--- src/rtl/cpu_clock_ctrl.sv ---
// cpu_clock_ctrl: generates the CPU clock-enable pulse for a hobby CPU.
// A free-running divider produces ticks in RUN; the CPU can be paused,
// single-stepped from a debounced push button, or stopped at a breakpoint.
`timescale 1ns/1ps
module cpu_clock_ctrl #(
  parameter int WIDTH           = 25,
  parameter int PC_WIDTH        = 8,
  parameter int DEBOUNCE_CYCLES = 16
) (
  input  logic                clock,
  input  logic                reset,
  input  logic [1:0]          run_mode,
  input  logic [4:0]          div_sel,
  input  logic                step_key,
  input  logic                bp_en,
  input  logic [PC_WIDTH-1:0] bp_addr,
  input  logic [PC_WIDTH-1:0] pc,
  output logic                cpu_tick,
  output logic                cpu_clock,
  output logic                halted,
  output logic                bp_hit,
  output logic [15:0]         tick_count
);

  localparam int DBW = $clog2(DEBOUNCE_CYCLES) + 1;

  typedef enum logic [1:0] {
    ST_RUN     = 2'd0,
    ST_HALT    = 2'd1,
    ST_BP_HALT = 2'd2
  } state_t;

  state_t           state_q, state_d;
  logic [WIDTH-1:0] cnt_q, cnt_d;
  logic             tick_q, tick_d;
  logic [15:0]      tick_count_q, tick_count_d;
  logic             db_key_q, db_key_d;
  logic [DBW-1:0]   db_cnt_q, db_cnt_d;
  logic             step_req_q, step_req_d;
  logic             bp_armed_q, bp_armed_d;
  logic             halted_q, halted_d;
  logic             bp_hit_q, bp_hit_d;

  logic [4:0]       tap_s;
  logic [WIDTH-1:0] mask_s;
  logic             tap_bit_s;
  logic             roll_s;
  logic             bp_match_s;

  // Clamp the divider tap and build the rollover mask for bits [tap:0].
  always_comb begin
    mask_s    = '0;
    tap_bit_s = 1'b0;
    if (int'(div_sel) >= WIDTH) begin
      tap_s = 5'(WIDTH - 1);
    end else begin
      tap_s = div_sel;
    end
    for (int i = 0; i < WIDTH; i++) begin
      mask_s[i] = (i <= int'(tap_s));
      if (i == int'(tap_s)) begin
        tap_bit_s = cnt_q[i];
      end else begin
        tap_bit_s = tap_bit_s;
      end
    end
    roll_s     = &(cnt_q | ~mask_s);
    bp_match_s = bp_en && bp_armed_q && (pc == bp_addr);
  end

  // Next-state logic: debouncer, breakpoint arming, run/halt FSM, tick counter.
  always_comb begin
    state_d      = state_q;
    cnt_d        = cnt_q;
    tick_d       = 1'b0;
    db_key_d     = db_key_q;
    db_cnt_d     = '0;
    bp_armed_d   = bp_armed_q;

    // A level change is accepted only after it has held for the full window.
    if (step_key != db_key_q) begin
      if (db_cnt_q == DBW'(DEBOUNCE_CYCLES - 1)) begin
        db_key_d = step_key;
        db_cnt_d = '0;
      end else begin
        db_cnt_d = db_cnt_q + DBW'(1);
      end
    end else begin
      db_cnt_d = '0;
    end
    step_req_d = db_key_d & ~db_key_q;

    // Re-arm once the CPU has been anywhere other than the breakpoint.
    if (pc != bp_addr) begin
      bp_armed_d = 1'b1;
    end else begin
      bp_armed_d = bp_armed_q;
    end

    case (state_q)
      ST_RUN: begin
        cnt_d = cnt_q + WIDTH'(1);
        // Breakpoint beats a mode change, which beats a rollover tick.
        if (bp_match_s) begin
          state_d = ST_BP_HALT;
        end else if (run_mode != 2'b00) begin
          state_d = ST_HALT;
        end else if (roll_s) begin
          tick_d = 1'b1;
        end else begin
          tick_d = 1'b0;
        end
      end
      ST_HALT: begin
        if (run_mode == 2'b00) begin
          state_d = ST_RUN;
          cnt_d   = '0;
        end else if ((run_mode == 2'b10) && step_req_q) begin
          tick_d = 1'b1;
        end else begin
          tick_d = 1'b0;
        end
      end
      ST_BP_HALT: begin
        // Only a step press leaves the breakpoint; run_mode picks the exit.
        if (step_req_q) begin
          tick_d     = 1'b1;
          bp_armed_d = 1'b0;
          if (run_mode == 2'b00) begin
            state_d = ST_RUN;
          end else begin
            state_d = ST_HALT;
          end
        end else begin
          state_d = ST_BP_HALT;
        end
      end
      default: begin
        state_d = ST_HALT;
      end
    endcase

    tick_count_d = tick_count_q + {15'd0, tick_q};
    halted_d     = (state_d != ST_RUN);
    bp_hit_d     = (state_d == ST_BP_HALT);
  end

  // All state, with synchronous reset taking priority over every event.
  always_ff @(posedge clock) begin
    if (reset) begin
      state_q      <= ST_HALT;
      cnt_q        <= '0;
      tick_q       <= 1'b0;
      tick_count_q <= 16'd0;
      db_key_q     <= 1'b0;
      db_cnt_q     <= '0;
      step_req_q   <= 1'b0;
      bp_armed_q   <= 1'b1;
      halted_q     <= 1'b1;
      bp_hit_q     <= 1'b0;
    end else begin
      state_q      <= state_d;
      cnt_q        <= cnt_d;
      tick_q       <= tick_d;
      tick_count_q <= tick_count_d;
      db_key_q     <= db_key_d;
      db_cnt_q     <= db_cnt_d;
      step_req_q   <= step_req_d;
      bp_armed_q   <= bp_armed_d;
      halted_q     <= halted_d;
      bp_hit_q     <= bp_hit_d;
    end
  end

  // LED clock: divider tap while running, otherwise mirrors the tick pulse.
  always_comb begin
    if (state_q == ST_RUN) begin
      cpu_clock = tap_bit_s;
    end else begin
      cpu_clock = tick_q;
    end
  end

  assign cpu_tick   = tick_q;
  assign halted     = halted_q;
  assign bp_hit     = bp_hit_q;
  assign tick_count = tick_count_q;

endmodule

--- config.mk ---
export PLATFORM = ihp-sg13g2
export DESIGN_NAME = cpu_clock_ctrl
export DESIGN_NICKNAME = d
export VERILOG_FILES = /design/src/rtl/cpu_clock_ctrl.sv
export SDC_FILE = /design/constraint.sdc
export NUM_CORES = 1
export LEC_CHECK = 0
export BUFFER_PORTS_ARGS = -buffer_cell sg13g2_buf_2
export CAP_MARGIN = 20
export CORE_MARGIN = 24
export CORE_UTILIZATION = 62
export DETAILED_ROUTE_END_ITERATION = 10
export PLACE_DENSITY = 0.95
export SLEW_MARGIN = 20
export SYNTH_ARGS = -nofsm -noshare
export SYNTH_HDL_FRONTEND = slang
export SYNTH_SLANG_ARGS = --single-unit
--- constraint.sdc ---
create_clock -name clock -period 3.37 [get_ports clock]
set_input_delay 0.674 -clock clock [delete_from_list [all_inputs] [get_ports clock]]
set_output_delay 0.674 -clock clock [all_outputs]
set_load 0.005 [all_outputs]
# --- After elaboration in Yosys (flattened, before gate mapping) ---
# Index checks and enable logic that the tools add are counted.
totals:
  inputBits: 27
  reg_bits: 54
op_classes:
  order_cmp: 25
  add_sub_neg: 3
  n_reduce_logical: 12
  muxes: 47
  eq_ne: 33
  bitwise_logic: 5
op_table:
  columns: ["op", "n"]
  rows:
  - ["$eq 5x5->1 const A", 16]
  - ["$pmux 25 s2", 1]
  - ["$le 5x5->1 const A", 9]
  - ["$le 4x5->1 const A", 8]
  - ["$mux 1", 38]
  - ["$add 25x1->25 const B", 1]
  - ["$eq 4x5->1 const A", 5]
  - ["$mux 25", 1]
  - ["$not 25->25", 1]
  - ["$or 25x25->25", 1]
  - ["$reduce_and 25->1", 1]
  - ["$le 3x5->1 const A", 4]
  - ["$add 16x1->16", 1]
  - ["$eq 3x5->1 const A", 2]
  - ["$le 2x5->1 const A", 2]
  - ["$eq 8x8->1", 1]
  - ["$mux 2", 4]
  - ["$ne 8x8->1", 1]
  - ["$eq 2x2->1 const B", 3]
  - ["$pmux 2 s3", 1]
  - ["$reduce_bool 2->1", 3]
  - ["$add 5x1->5 const B", 1]
  - ["$eq 2x5->1 const A", 1]
  - ["$eq 5x4->1 const B", 1]
  - ["other kinds (14)", 18]

# --- Depth between registers and ports, before layout ---
# Gate-level depths: netlist of the first run.
logic_depth:
  ltp_word: 29
  depth_mapped: 7

# --- Least setup slack after synthesis of the first run ---
# Ideal clock, no wire load.
synth_path:
  path_type: "input port to output port"
  startpoint: "input div_sel[2]"
  endpoint: "output cpu_clock"
  t_required_ps: 2696
  stages: 7
  arrival_time_ps: 1457
  path_slack_ps: 1239
  path_buffers: 2
  cell_sequence: "buf_1 > buf_1 > nor4_1 > nand2_1 > o21ai_1 > a22oi_1 > a22oi_1"
synth_between:
  elab_chain_len: 29
synth_rtl:
  columns: ["element", "line", "rtl"]
  rows:
  - ["start: declaration", "13", "input logic [4:0] div_sel,"]
  - ["$ge 5x5->1", "54", "if (int'(div_sel) >= WIDTH) begin"]
  - ["$mux 5 (*)", "54", null]
  - ["$logic_not 5->1", "61", "if (i == int'(tap_s)) begin"]
  - ["$mux 1 (24 in series)", "61", null]
  - ["$mux 1 (*)", "61", null]
  - ["$mux 1 (*)", "177", "if (state_q == ST_RUN) begin"]
  - ["end: declaration", "19", "output logic cpu_clock,"]
# Mark *: on every way between the ends. The rest lies on a longest branch, timed or not.

# --- Final worst setup path of the first run ---
# Same ends and word-level chain as after synthesis.

==> results of run 1 <==
==> worst max-delay path: cells and delay by family <==
family | cells | cell delay [ns]
compound gates | 4 | 0.36
buf+inv | 5 | 0.72
simple gates | 1 | 0.09
==> state kept, by name, summed over array words and instances, names as in the netlist <==
name        cells
halted          1
cnt_q          25
cpu_tick        1
state_q         2
step_req_q      1
bp_armed_q      1
tick_count     16
db_cnt_q        5
db_key_q        1
==> path summary, 6_finish.rpt <==
check,cells past startpoint,end
max reg2reg,6,cnt_q[24]$_SDFFE_PP0P_
max,10,cpu_clock
min,1,db_cnt_q[0]$_SDFF_PP0_
min reg2reg,1,db_cnt_q[0]$_SDFF_PP0_
==> per-layer routing <==
metal	global-route usage, %	vias to the layer above
Metal2	21.2	1337
Metal1	-	1545
Metal5	0	-
Metal3	9.80	153
Metal4	0.664	2
==> per-stage QoR <==
step / util, % / hold slack [ns] / worst slack (ns) / power (mW)
finish: 77.5 / 0.317 / 0.847 / 1.16
global route: 77.5 / 0.340 / 0.742 / 1.19
CTS: 77.5 / 0.312 / 0.871 / 1.16
detailed placement: 75.8 / 0.303 / 0.870 / 0.931
global placement: 75.8 / 0.289 / 0.931 / 0.928
floorplan: - / 0.266 / 1.24 / 0.904
==> logic make-up (layout without fill, tap and decap cells) <==
kind of cell    Yosys count  after routing  share of synthesized area [%]
compound gates           68             68                           11.8
xor+xnor                 38             38                           9.56
buf+inv                  25             88                           2.83
flops                    53             53                           45.0
mux                       4              4                           1.95
other cells               1             53                          0.126
simple gates            186            186                           28.8
==> power breakdown <==
part	total, mW	internal [mW]	switching, mW
sequential	0.847	0.846	0.00143
combinational	0.0739	0.0265	0.0474
clock	0.238	0.101	0.136
total	1.16	0.973	0.185
==> area by class of cell <==
type	instances	share of cell area, %
Sequential cell	53	38.5
Tie cell	53	5.70
Timing Repair Buffer	66	8.34
Multi-Input combinational cell	296	44.5
Clock inverter	3	0.242
Clock buffer	9	1.94
Inverter	10	0.807
==> Yosys cell counts, drive strengths merged <==
cell type	n	area (µm²)
nor4	8	98.0
nor3	8	79.8
nand3	18	163
mux2	2	36.3
mux4	2	76.2
or3	1	14.5
nand2b	5	45.4
and3	2	25.4
dfrbpq	53	2600
a21oi	18	163
nand3b	5	63.5
buf	15	109
nand2	33	240
or2	3	27.2
nor2	59	428
nor2b	12	109
xnor2	9	131
xor2	29	421
nand4	20	218
and2	5	45.4
tiehi	1	7.26
a21o	2	25.4
and4	7	102
a22oi	12	130
inv	10	54.4
a221oi	6	87.1
o21ai	30	272
==> impl_metrics.env, run 1 <==
export IMPL_fin_skew_ns=0.0143
export IMPL_cts_buffer_depth=2
export IMPL_dieWidth_um=144
export IMPL_globalplace_congestion=0.565
export IMPL_slew_headroom_pct=85.4
export IMPL_placedCellCount=478
export IMPL_cts_sinks=53
export IMPL_clock_latency_ns=0.24
export IMPL_crit_path_frequent_cell="a22oi_1"
export IMPL_drt_pass1_iterations=5
export IMPL_die_h_um=144
export IMPL_cts_resized_gates=0
export IMPL_multiInputGateArea_um2=3000
export IMPL_avgRoutedWirePerCell_um=23.8
export IMPL_synth_cell_types=29
export IMPL_start_util_pct=66.2
export IMPL_worst_path_max_fanout=8
export IMPL_rsz0062_at_grt="no"
export IMPL_grtUsageTotal_pct=7.57
export IMPL_drc=0
export IMPL_hpwlAfterDp_um=9260
export IMPL_cap_violations=0
export IMPL_first_global_vias=2991
export IMPL_cts_tree="done"
export IMPL_clock_root_buffer="buf_4"
export IMPL_fin_crit_sh_pct=74.9
export IMPL_ios=47
export IMPL_ir_worst_vdd_mv=2.00
export IMPL_fmax_ghz=0.396
export IMPL_synth_seq_area_share_pct=45.0
export IMPL_seq_area_um2=2600
export IMPL_stdcell_area_um2=6750
export IMPL_drv_fanout=0
export IMPL_crit_chain="buf_2, buf_1, buf_1, inv_1, nor2_1, a22oi_1, o21ai_1, a22oi_1, a22oi_1, buf_2"
export IMPL_drive_above_1_share_pct=11.8
export IMPL_endpoint_kind="output port"
export IMPL_cpPeakStageDelay_ns=0.21
export IMPL_critPathLaunch="div_sel[2]"
export IMPL_path_clk_slew_ns=0.05
export IMPL_via_per_inst=6.20
export IMPL_cts_htree_levels=3
export IMPL_placed_area_um2=6600
export IMPL_syn_to_final_growth_pct=17.0
export IMPL_p_per_area_nw_per_um2=172
export IMPL_fin_nets=516
export IMPL_syn_area_um2=5770
export IMPL_critPathKind="input pin to output port"
export IMPL_taps=0
export IMPL_arrival_ns=1.85
export IMPL_tns_ns=0
export IMPL_drt_total_wl_um=11700
export IMPL_die_area_um2=20900
export IMPL_setup_violations=0
export IMPL_r2r_setup_slack_ns=1.64
export IMPL_rows=24
export IMPL_leakagePower_nw=158
export IMPL_wl_metal3_um=4240
export IMPL_drt_iter0_drc=289
export IMPL_coreArea_um2=8710
export IMPL_final_common_cell="nor2_1"
export IMPL_hold_class="flip-flop to flip-flop"
export IMPL_fill_cells=365
export IMPL_cp_start_kind="input pin"
export IMPL_required_ns=2.70
export IMPL_cp_slowest_cell="buf_1"
export IMPL_port_buffers=46
export IMPL_status="completed"
export IMPL_cts_hold_buf=0
export IMPL_wl_metal2_um=6540
export IMPL_dr_wl_metal4_um=873
export IMPL_route_vias_total=3037
export IMPL_numCtsBuffers=9
export IMPL_grt_pass1_wl_um=18700
export IMPL_ys_seq_elements=53
export IMPL_final_max_slew_viol_count=0
export IMPL_layout_common_cells="nor2_1, dfrbpq_1, tiehi"
export IMPL_grt_max_degree=9
export IMPL_r2r_start="cnt_q[2]$_SDFFE_PP0P_"
export IMPL_final_antenna_net_count=0
export IMPL_final_min_clock_period_ns=2.52
export IMPL_top_layer_used="Metal5"
export IMPL_overflow=0
export IMPL_antenna_found_initial=0
export IMPL_synth_cells=375
export IMPL_postCtsSetupRepairBufs=0
export IMPL_antennaDiodeCount=0
export IMPL_final_cell_count_no_fill=490
export IMPL_syn_area_per_cell_um2=15.4
export IMPL_tightest_slew_ns=0.365
export IMPL_yosys_warnings=1
export IMPL_finalHoldViolations=0
export IMPL_min_from="db_cnt_q[0]$_SDFF_PP0_"
Power figures use the tool's default switching activity.
==> run 2: changes to the inputs <==
ABC_AREA = 1   (was not set)
CORE_UTILIZATION = 52   (was 62)
PLACE_DENSITY = 0.89   (was 0.95)
clock period = 2.31 ns   (was 3.37 ns; I/O delays follow)
==> run 2 against run 1 <==
Compared with the run above: clock-buffer cell count unchanged; first-iteration DRC count down 5.9%; synthesized cell count rose by 17%; die area up 12%; via count grew 1.5%; final cell count grew 13%; critical path depth rose by 1; combinational power grew 39%.
==> impl_metrics.env, run 2 <==
export IMPL_endpoint_kind="output port"
export IMPL_reg2reg_to="cnt_q[24]$_SDFFE_PP0P_"
export IMPL_r2r_setup_slack_ns=0.63
export IMPL_r2r_start="cnt_q[1]$_SDFFE_PP0P_"
export IMPL_synth_cell_types=26
export IMPL_slew_headroom_pct=87.4
export IMPL_worstRegToRegCells=13
export IMPL_overflow=0
export IMPL_fin_crit_sh_pct=91.5
export IMPL_cts_hold_buf=0
export IMPL_rows=27
export IMPL_synth_compound_area_share_pct=9.11
export IMPL_cts_tree="done"
export IMPL_grt_pass1_wl_um=18800
export IMPL_final_min_clock_period_ns=2.11
export IMPL_largest_register_ff_count=25
export IMPL_postCtsSetupRepairBufs=0
export IMPL_top_register="cnt_q"
export IMPL_drv_fanout=0
export IMPL_top_layer_used="Metal4"
export IMPL_drt_total_wl_um=11400
export IMPL_synth_cells=440
export IMPL_antennaDiodeCount=0
export IMPL_synth_xor_area_share_pct=2.02
export IMPL_coreArea_um2=10700
export IMPL_fmax_ghz=0.473
export IMPL_yosysMostFrequentCell="inv_1"
export IMPL_synth_flop_cell="dfrbpq_1"
export IMPL_p_per_area_nw_per_um2=250
export IMPL_cts_htree_levels=3
export IMPL_first_global_vias=3055
export IMPL_drt_pass1_iterations=5
export IMPL_port_buffers=46
export IMPL_synth_simple_area_share_pct=35.3
export IMPL_cts_buffer_depth=2
export IMPL_start_util_pct=53.6
export IMPL_die_area_um2=23500
export IMPL_grtUsageTotal_pct=6.91
export IMPL_cts_sinks=53
export IMPL_path_clk_slew_ns=0.05
export IMPL_leakagePower_nw=269
export IMPL_clock_latency_ns=0.23
export IMPL_synth_top_area_share_pct=45.1
export IMPL_cap_violations=0
export IMPL_cp_start_kind="input pin"
export IMPL_synth_comb_area_leader="simple AND/OR/NAND/NOR gates"
export IMPL_cts_resized_gates=0
export IMPL_yosys_warnings=1
export IMPL_globalplace_congestion=0.610
export IMPL_final_cell_count_no_fill=552
export IMPL_avgRoutedWirePerCell_um=20.7
export IMPL_via_per_inst=5.58
export IMPL_synth_area_top_cells="dfrbpq_1, nand2_1, inv_1"
export IMPL_hold_class="flip-flop to flip-flop"
export IMPL_worst_path_max_fanout=6
export IMPL_syn_to_final_growth_pct=16.6
export IMPL_dr_wl_metal4_um=916
export IMPL_final_antenna_net_count=0
export IMPL_required_ns=1.85
export IMPL_final_common_cell="inv_1"
export IMPL_die_h_um=153
export IMPL_fill_cells=607
export IMPL_fin_nets=578
export IMPL_ios=47
export IMPL_syn_area_per_cell_um2=13.1
export IMPL_status="completed"
export IMPL_route_vias_total=3082
export IMPL_yosysTopAreaCell="dfrbpq_1"
export IMPL_clock_root_buffer="buf_4"
export IMPL_wl_metal3_um=4650
export IMPL_placedCellCount=540
export IMPL_arrival_ns=1.65
export IMPL_synth_mux_area_share_pct=0
export IMPL_setup_violations=0
export IMPL_synthTopCellsByCount="inv_1, nand2_1, nor2_1"
export IMPL_grt_max_degree=9
export IMPL_drt_iter0_drc=272
export IMPL_ir_worst_vdd_mv=3.96
export IMPL_tightest_slew_ns=0.317
export IMPL_synth_seq_area_share_pct=45.1
export IMPL_wl_metal2_um=5830
export IMPL_hold_path_end="db_cnt_q[0]$_SDFF_PP0_"
export IMPL_antenna_found_initial=0
export IMPL_final_max_slew_viol_count=0
export IMPL_min_from="db_cnt_q[0]$_SDFF_PP0_"
export IMPL_drive_above_1_share_pct=12.7
export IMPL_ys_seq_elements=53
export IMPL_tns_ns=0
export IMPL_syn_area_um2=5750
export IMPL_layout_common_cells="inv_1, nand2_1, nor2_1"
export IMPL_taps=0
export IMPL_critPathKind="input pin to output port"
export IMPL_drc=0
export IMPL_hpwlAfterDp_um=9430
export IMPL_fin_skew_ns=0.00601
export IMPL_min_path_cells=1
export IMPL_rsz0062_at_grt="no"
export IMPL_dieWidth_um=153
export IMPL_finalHoldViolations=0
export IMPL_numCtsBuffers=9
run 2: changes by cell type in the layout (fill, tap and decap cells not counted), moves of 11 or more:
| cell | previous run | this run |
|---|---|---|
| inv_1 | 13 | 83 |
| nor3_1 | 7 | 39 |
| nand2_1 | 33 | 64 |
| xor2_1 | 29 | 8 |
| o21ai_1 | 30 | 14 |
| a21oi_1 | 18 | 31 |
| buf_1 | 20 | 8 |
| nand4_1 | 20 | 9 |
run 2: cells by family (layout without fill, tap and decap cells):
kind of cell | after synthesis | after routing
flip-flops | 53 | 53
other | 1 | 53
AND/OR/NAND/NOR | 238 | 238
AO/OA/AOI/OAI | 54 | 54
buffers and inverters | 86 | 146
XOR/XNOR | 8 | 8
run 2: worst max path at each step:
stage,from,end,slack (ns),cells past startpoint
after floorplan,div_sel[4],cpu_clock,0.61,8
after global placement,div_sel[3],cpu_clock,0.32,10
after detailed placement,div_sel[3],cpu_clock,0.24,11
after CTS,div_sel[3],cpu_clock,0.23,11
after global routing,div_sel[3],cpu_clock,0.09,11
final,div_sel[3],cpu_clock,0.20,11
run 2: through the flow:
| stage | area [µm²] | hold slack (ns) | power, mW | setup slack (ns) | utilization (%) |
|---|---|---|---|---|---|
| 6_report | 6710 | 0.282 | 1.68 | 0.197 | 62.5 |
| 3_5_place_dp | 6560 | 0.277 | 1.36 | 0.237 | 61.2 |
| 3_3_place_gp | 6560 | 0.255 | 1.35 | 0.322 | 61.2 |
| 5_1_grt | 6710 | 0.312 | 1.74 | 0.0883 | 62.5 |
| 2_1_floorplan | 6130 | 0.244 | 1.32 | 0.614 | - |
| 4_1_cts | 6710 | 0.291 | 1.69 | 0.228 | 62.5 |
run 2: power by group:
| part | total, mW | switching [mW] | internal, mW |
|---|---|---|---|
| Combinational | 0.103 | 0.0695 | 0.0332 |
| Sequential | 1.24 | 0.00294 | 1.24 |
| Clock | 0.337 | 0.190 | 0.148 |
run 2: layer usage:
| layer | vias up | global-route usage, % |
|---|---|---|
| Metal5 | - | 0 |
| Metal4 | 0 | 0.656 |
| Metal3 | 148 | 9.95 |
| Metal2 | 1291 | 18.1 |
| Metal1 | 1643 | - |
run 2: cell type report:
| cell class | instances | area [µm²] | area share (%) |
|---|---|---|---|
| Sequential cell | 53 | 2600 | 38.7 |
| Timing Repair Buffer | 54 | 475 | 7.08 |
| Multi-Input combinational cell | 300 | 2670 | 39.8 |
| Tie cell | 53 | 385 | 5.73 |
| Clock buffer | 9 | 131 | 1.95 |
| Clock inverter | 3 | 16.3 | 0.243 |
| Inverter | 80 | 435 | 6.49 |
run 2: worst max-delay path: stages:
cell and delay [ns]:
buf_2 0.08, nand2_1 0.07, inv_1 0.07, nor2_1 0.22
nor2_1 0.08, nand3_1 0.07, nand4_1 0.15, nor4_1 0.14
and3_1 0.15, a21oi_1 0.06, buf_2 0.09
==> run 3: changes to the inputs <==
PLACE_DENSITY = 0.77   (was 0.89)
==> run 3 against run 2 <==
Compared with the run above: core utilization stayed put; clock-buffer cell count unchanged; via count is 2.2% lower; wire length is 4.0% lower; largest cell class unchanged; largest power group unchanged; highest routed layer unchanged.
==> impl_metrics.env, run 3 (synthesis gave the netlist of run 2 again) <==
export IMPL_critPathLaunch="div_sel[3]"
export IMPL_avgRoutedWirePerCell_um=19.8
export IMPL_placed_area_um2=6560
export IMPL_fin_nets=578
export IMPL_cp_start_kind="input pin"
export IMPL_slew_headroom_pct=89.0
export IMPL_fin_util_pct=62.5
export IMPL_drv_fanout=0
export IMPL_placedCellCount=540
export IMPL_cts_htree_levels=3
export IMPL_top_register="cnt_q"
export IMPL_finalHoldViolations=0
export IMPL_ios=47
export IMPL_layout_common_cells="inv_1, nand2_1, nor2_1"
export IMPL_rows=27
export IMPL_endpoint_kind="output port"
export IMPL_largest_register_ff_count=25
export IMPL_antenna_found_initial=0
export IMPL_multiInputGateArea_um2=2670
export IMPL_drt_total_wl_um=10900
export IMPL_required_ns=1.85
export IMPL_coreArea_um2=10700
export IMPL_rsz0062_at_grt="no"
export IMPL_cts_buffer_depth=2
export IMPL_cts_hold_buf=0
export IMPL_drt_iter0_drc=213
export IMPL_p_per_area_nw_per_um2=251
export IMPL_die_h_um=153
export IMPL_start_util_pct=53.6
export IMPL_fmax_ghz=0.485
export IMPL_min_from="db_cnt_q[0]$_SDFF_PP0_"
export IMPL_dieWidth_um=153
export IMPL_grt_max_degree=9
export IMPL_drc=0
export IMPL_fill_cells=588
export IMPL_tns_ns=0
export IMPL_drt_pass1_iterations=4
export IMPL_final_common_cell="inv_1"
export IMPL_status="completed"
export IMPL_hpwlAfterDp_um=8960
export IMPL_final_min_clock_period_ns=2.06
export IMPL_drive_above_1_share_pct=12.7
export IMPL_clock_latency_ns=0.24
export IMPL_grtUsageTotal_pct=6.53
export IMPL_antennaDiodeCount=0
export IMPL_globalplace_congestion=0.637
export IMPL_fin_crit_sh_pct=89.2
export IMPL_seq_area_um2=2600
export IMPL_cts_sinks=53
export IMPL_cts_resized_gates=0
export IMPL_postCtsSetupRepairBufs=0
export IMPL_taps=0
export IMPL_via_per_inst=5.46
export IMPL_route_vias_total=3015
export IMPL_clock_root_buffer="buf_4"
export IMPL_leakagePower_nw=273
export IMPL_setup_violations=0
export IMPL_ir_worst_vdd_mv=2.26
export IMPL_syn_to_final_growth_pct=16.6
export IMPL_stdcell_area_um2=6710
export IMPL_path_clk_slew_ns=0.05
export IMPL_port_buffers=46
export IMPL_first_global_vias=3081
export IMPL_r2r_setup_slack_ns=0.62
export IMPL_arrival_ns=1.60
export IMPL_worst_path_max_fanout=6
export IMPL_final_cell_count_no_fill=552
export IMPL_grt_pass1_wl_um=18000
export IMPL_critPathKind="input pin to output port"
export IMPL_numCtsBuffers=9
export IMPL_fin_skew_ns=0.00738
export IMPL_r2r_start="cnt_q[0]$_SDFFE_PP0P_"
export IMPL_cts_tree="done"
export IMPL_final_antenna_net_count=0
export IMPL_overflow=0
export IMPL_cap_violations=0
export IMPL_hold_class="flip-flop to flip-flop"
export IMPL_final_max_slew_viol_count=0
export IMPL_tightest_slew_ns=0.275
export IMPL_die_area_um2=23500
## run 3: cell counts in the layout (fill, tap and decap cells not counted)
No cell type changed its count.
## run 3: metrics by stage
step	hold slack [ns]	total power, mW	setup WS [ns]
after floorplan	0.244	1.32	0.614
after global placement	0.259	1.35	0.312
after detailed placement	0.265	1.36	0.268
after CTS	0.280	1.70	0.262
after global routing	0.299	1.74	0.148
final	0.277	1.68	0.250
## run 3: where the power goes
part	switching (mW)	total, mW	internal, mW
Sequential	0.00310	1.24	1.24
Clock	0.196	0.344	0.148
Combinational	0.0676	0.101	0.0332
Total	0.267	1.68	1.42
## run 3: final timing paths
check                            to  depth (start not counted)
max reg2reg  cnt_q[24]$_SDFFE_PP0P_                         13
min          db_cnt_q[0]$_SDFF_PP0_                          1
min reg2reg  db_cnt_q[0]$_SDFF_PP0_                          1
max                       cpu_clock                         10
## run 3: layout make-up
type                    instances  area share (%)
multi-input cells             300            39.8
flip-flops and latches         53            38.7
repair buffers                 54            7.08
inverters                      80            6.49
tie cells                      53            5.73
clock buffers                   9            1.95
clock inverters                 3           0.243
## run 3: critical path, cell delays in order
cell     delay [ns]
buf_2          0.08
nand2_1        0.06
inv_1          0.06
nor2_1         0.22
nor3_1         0.14
nor4_1         0.16
nor2b_1        0.13
and3_1         0.13
a21oi_1        0.06
buf_2          0.09
## run 3: metal layers
metal | share of wire (%) | routed length [µm] | track usage [%]
Metal2 | 50 | 5460 | 16.0
Metal3 | 45 | 4950 | 10.4
Metal4 | 4.9 | 536 | 0.347
Metal5 | 0 | 0 | 0
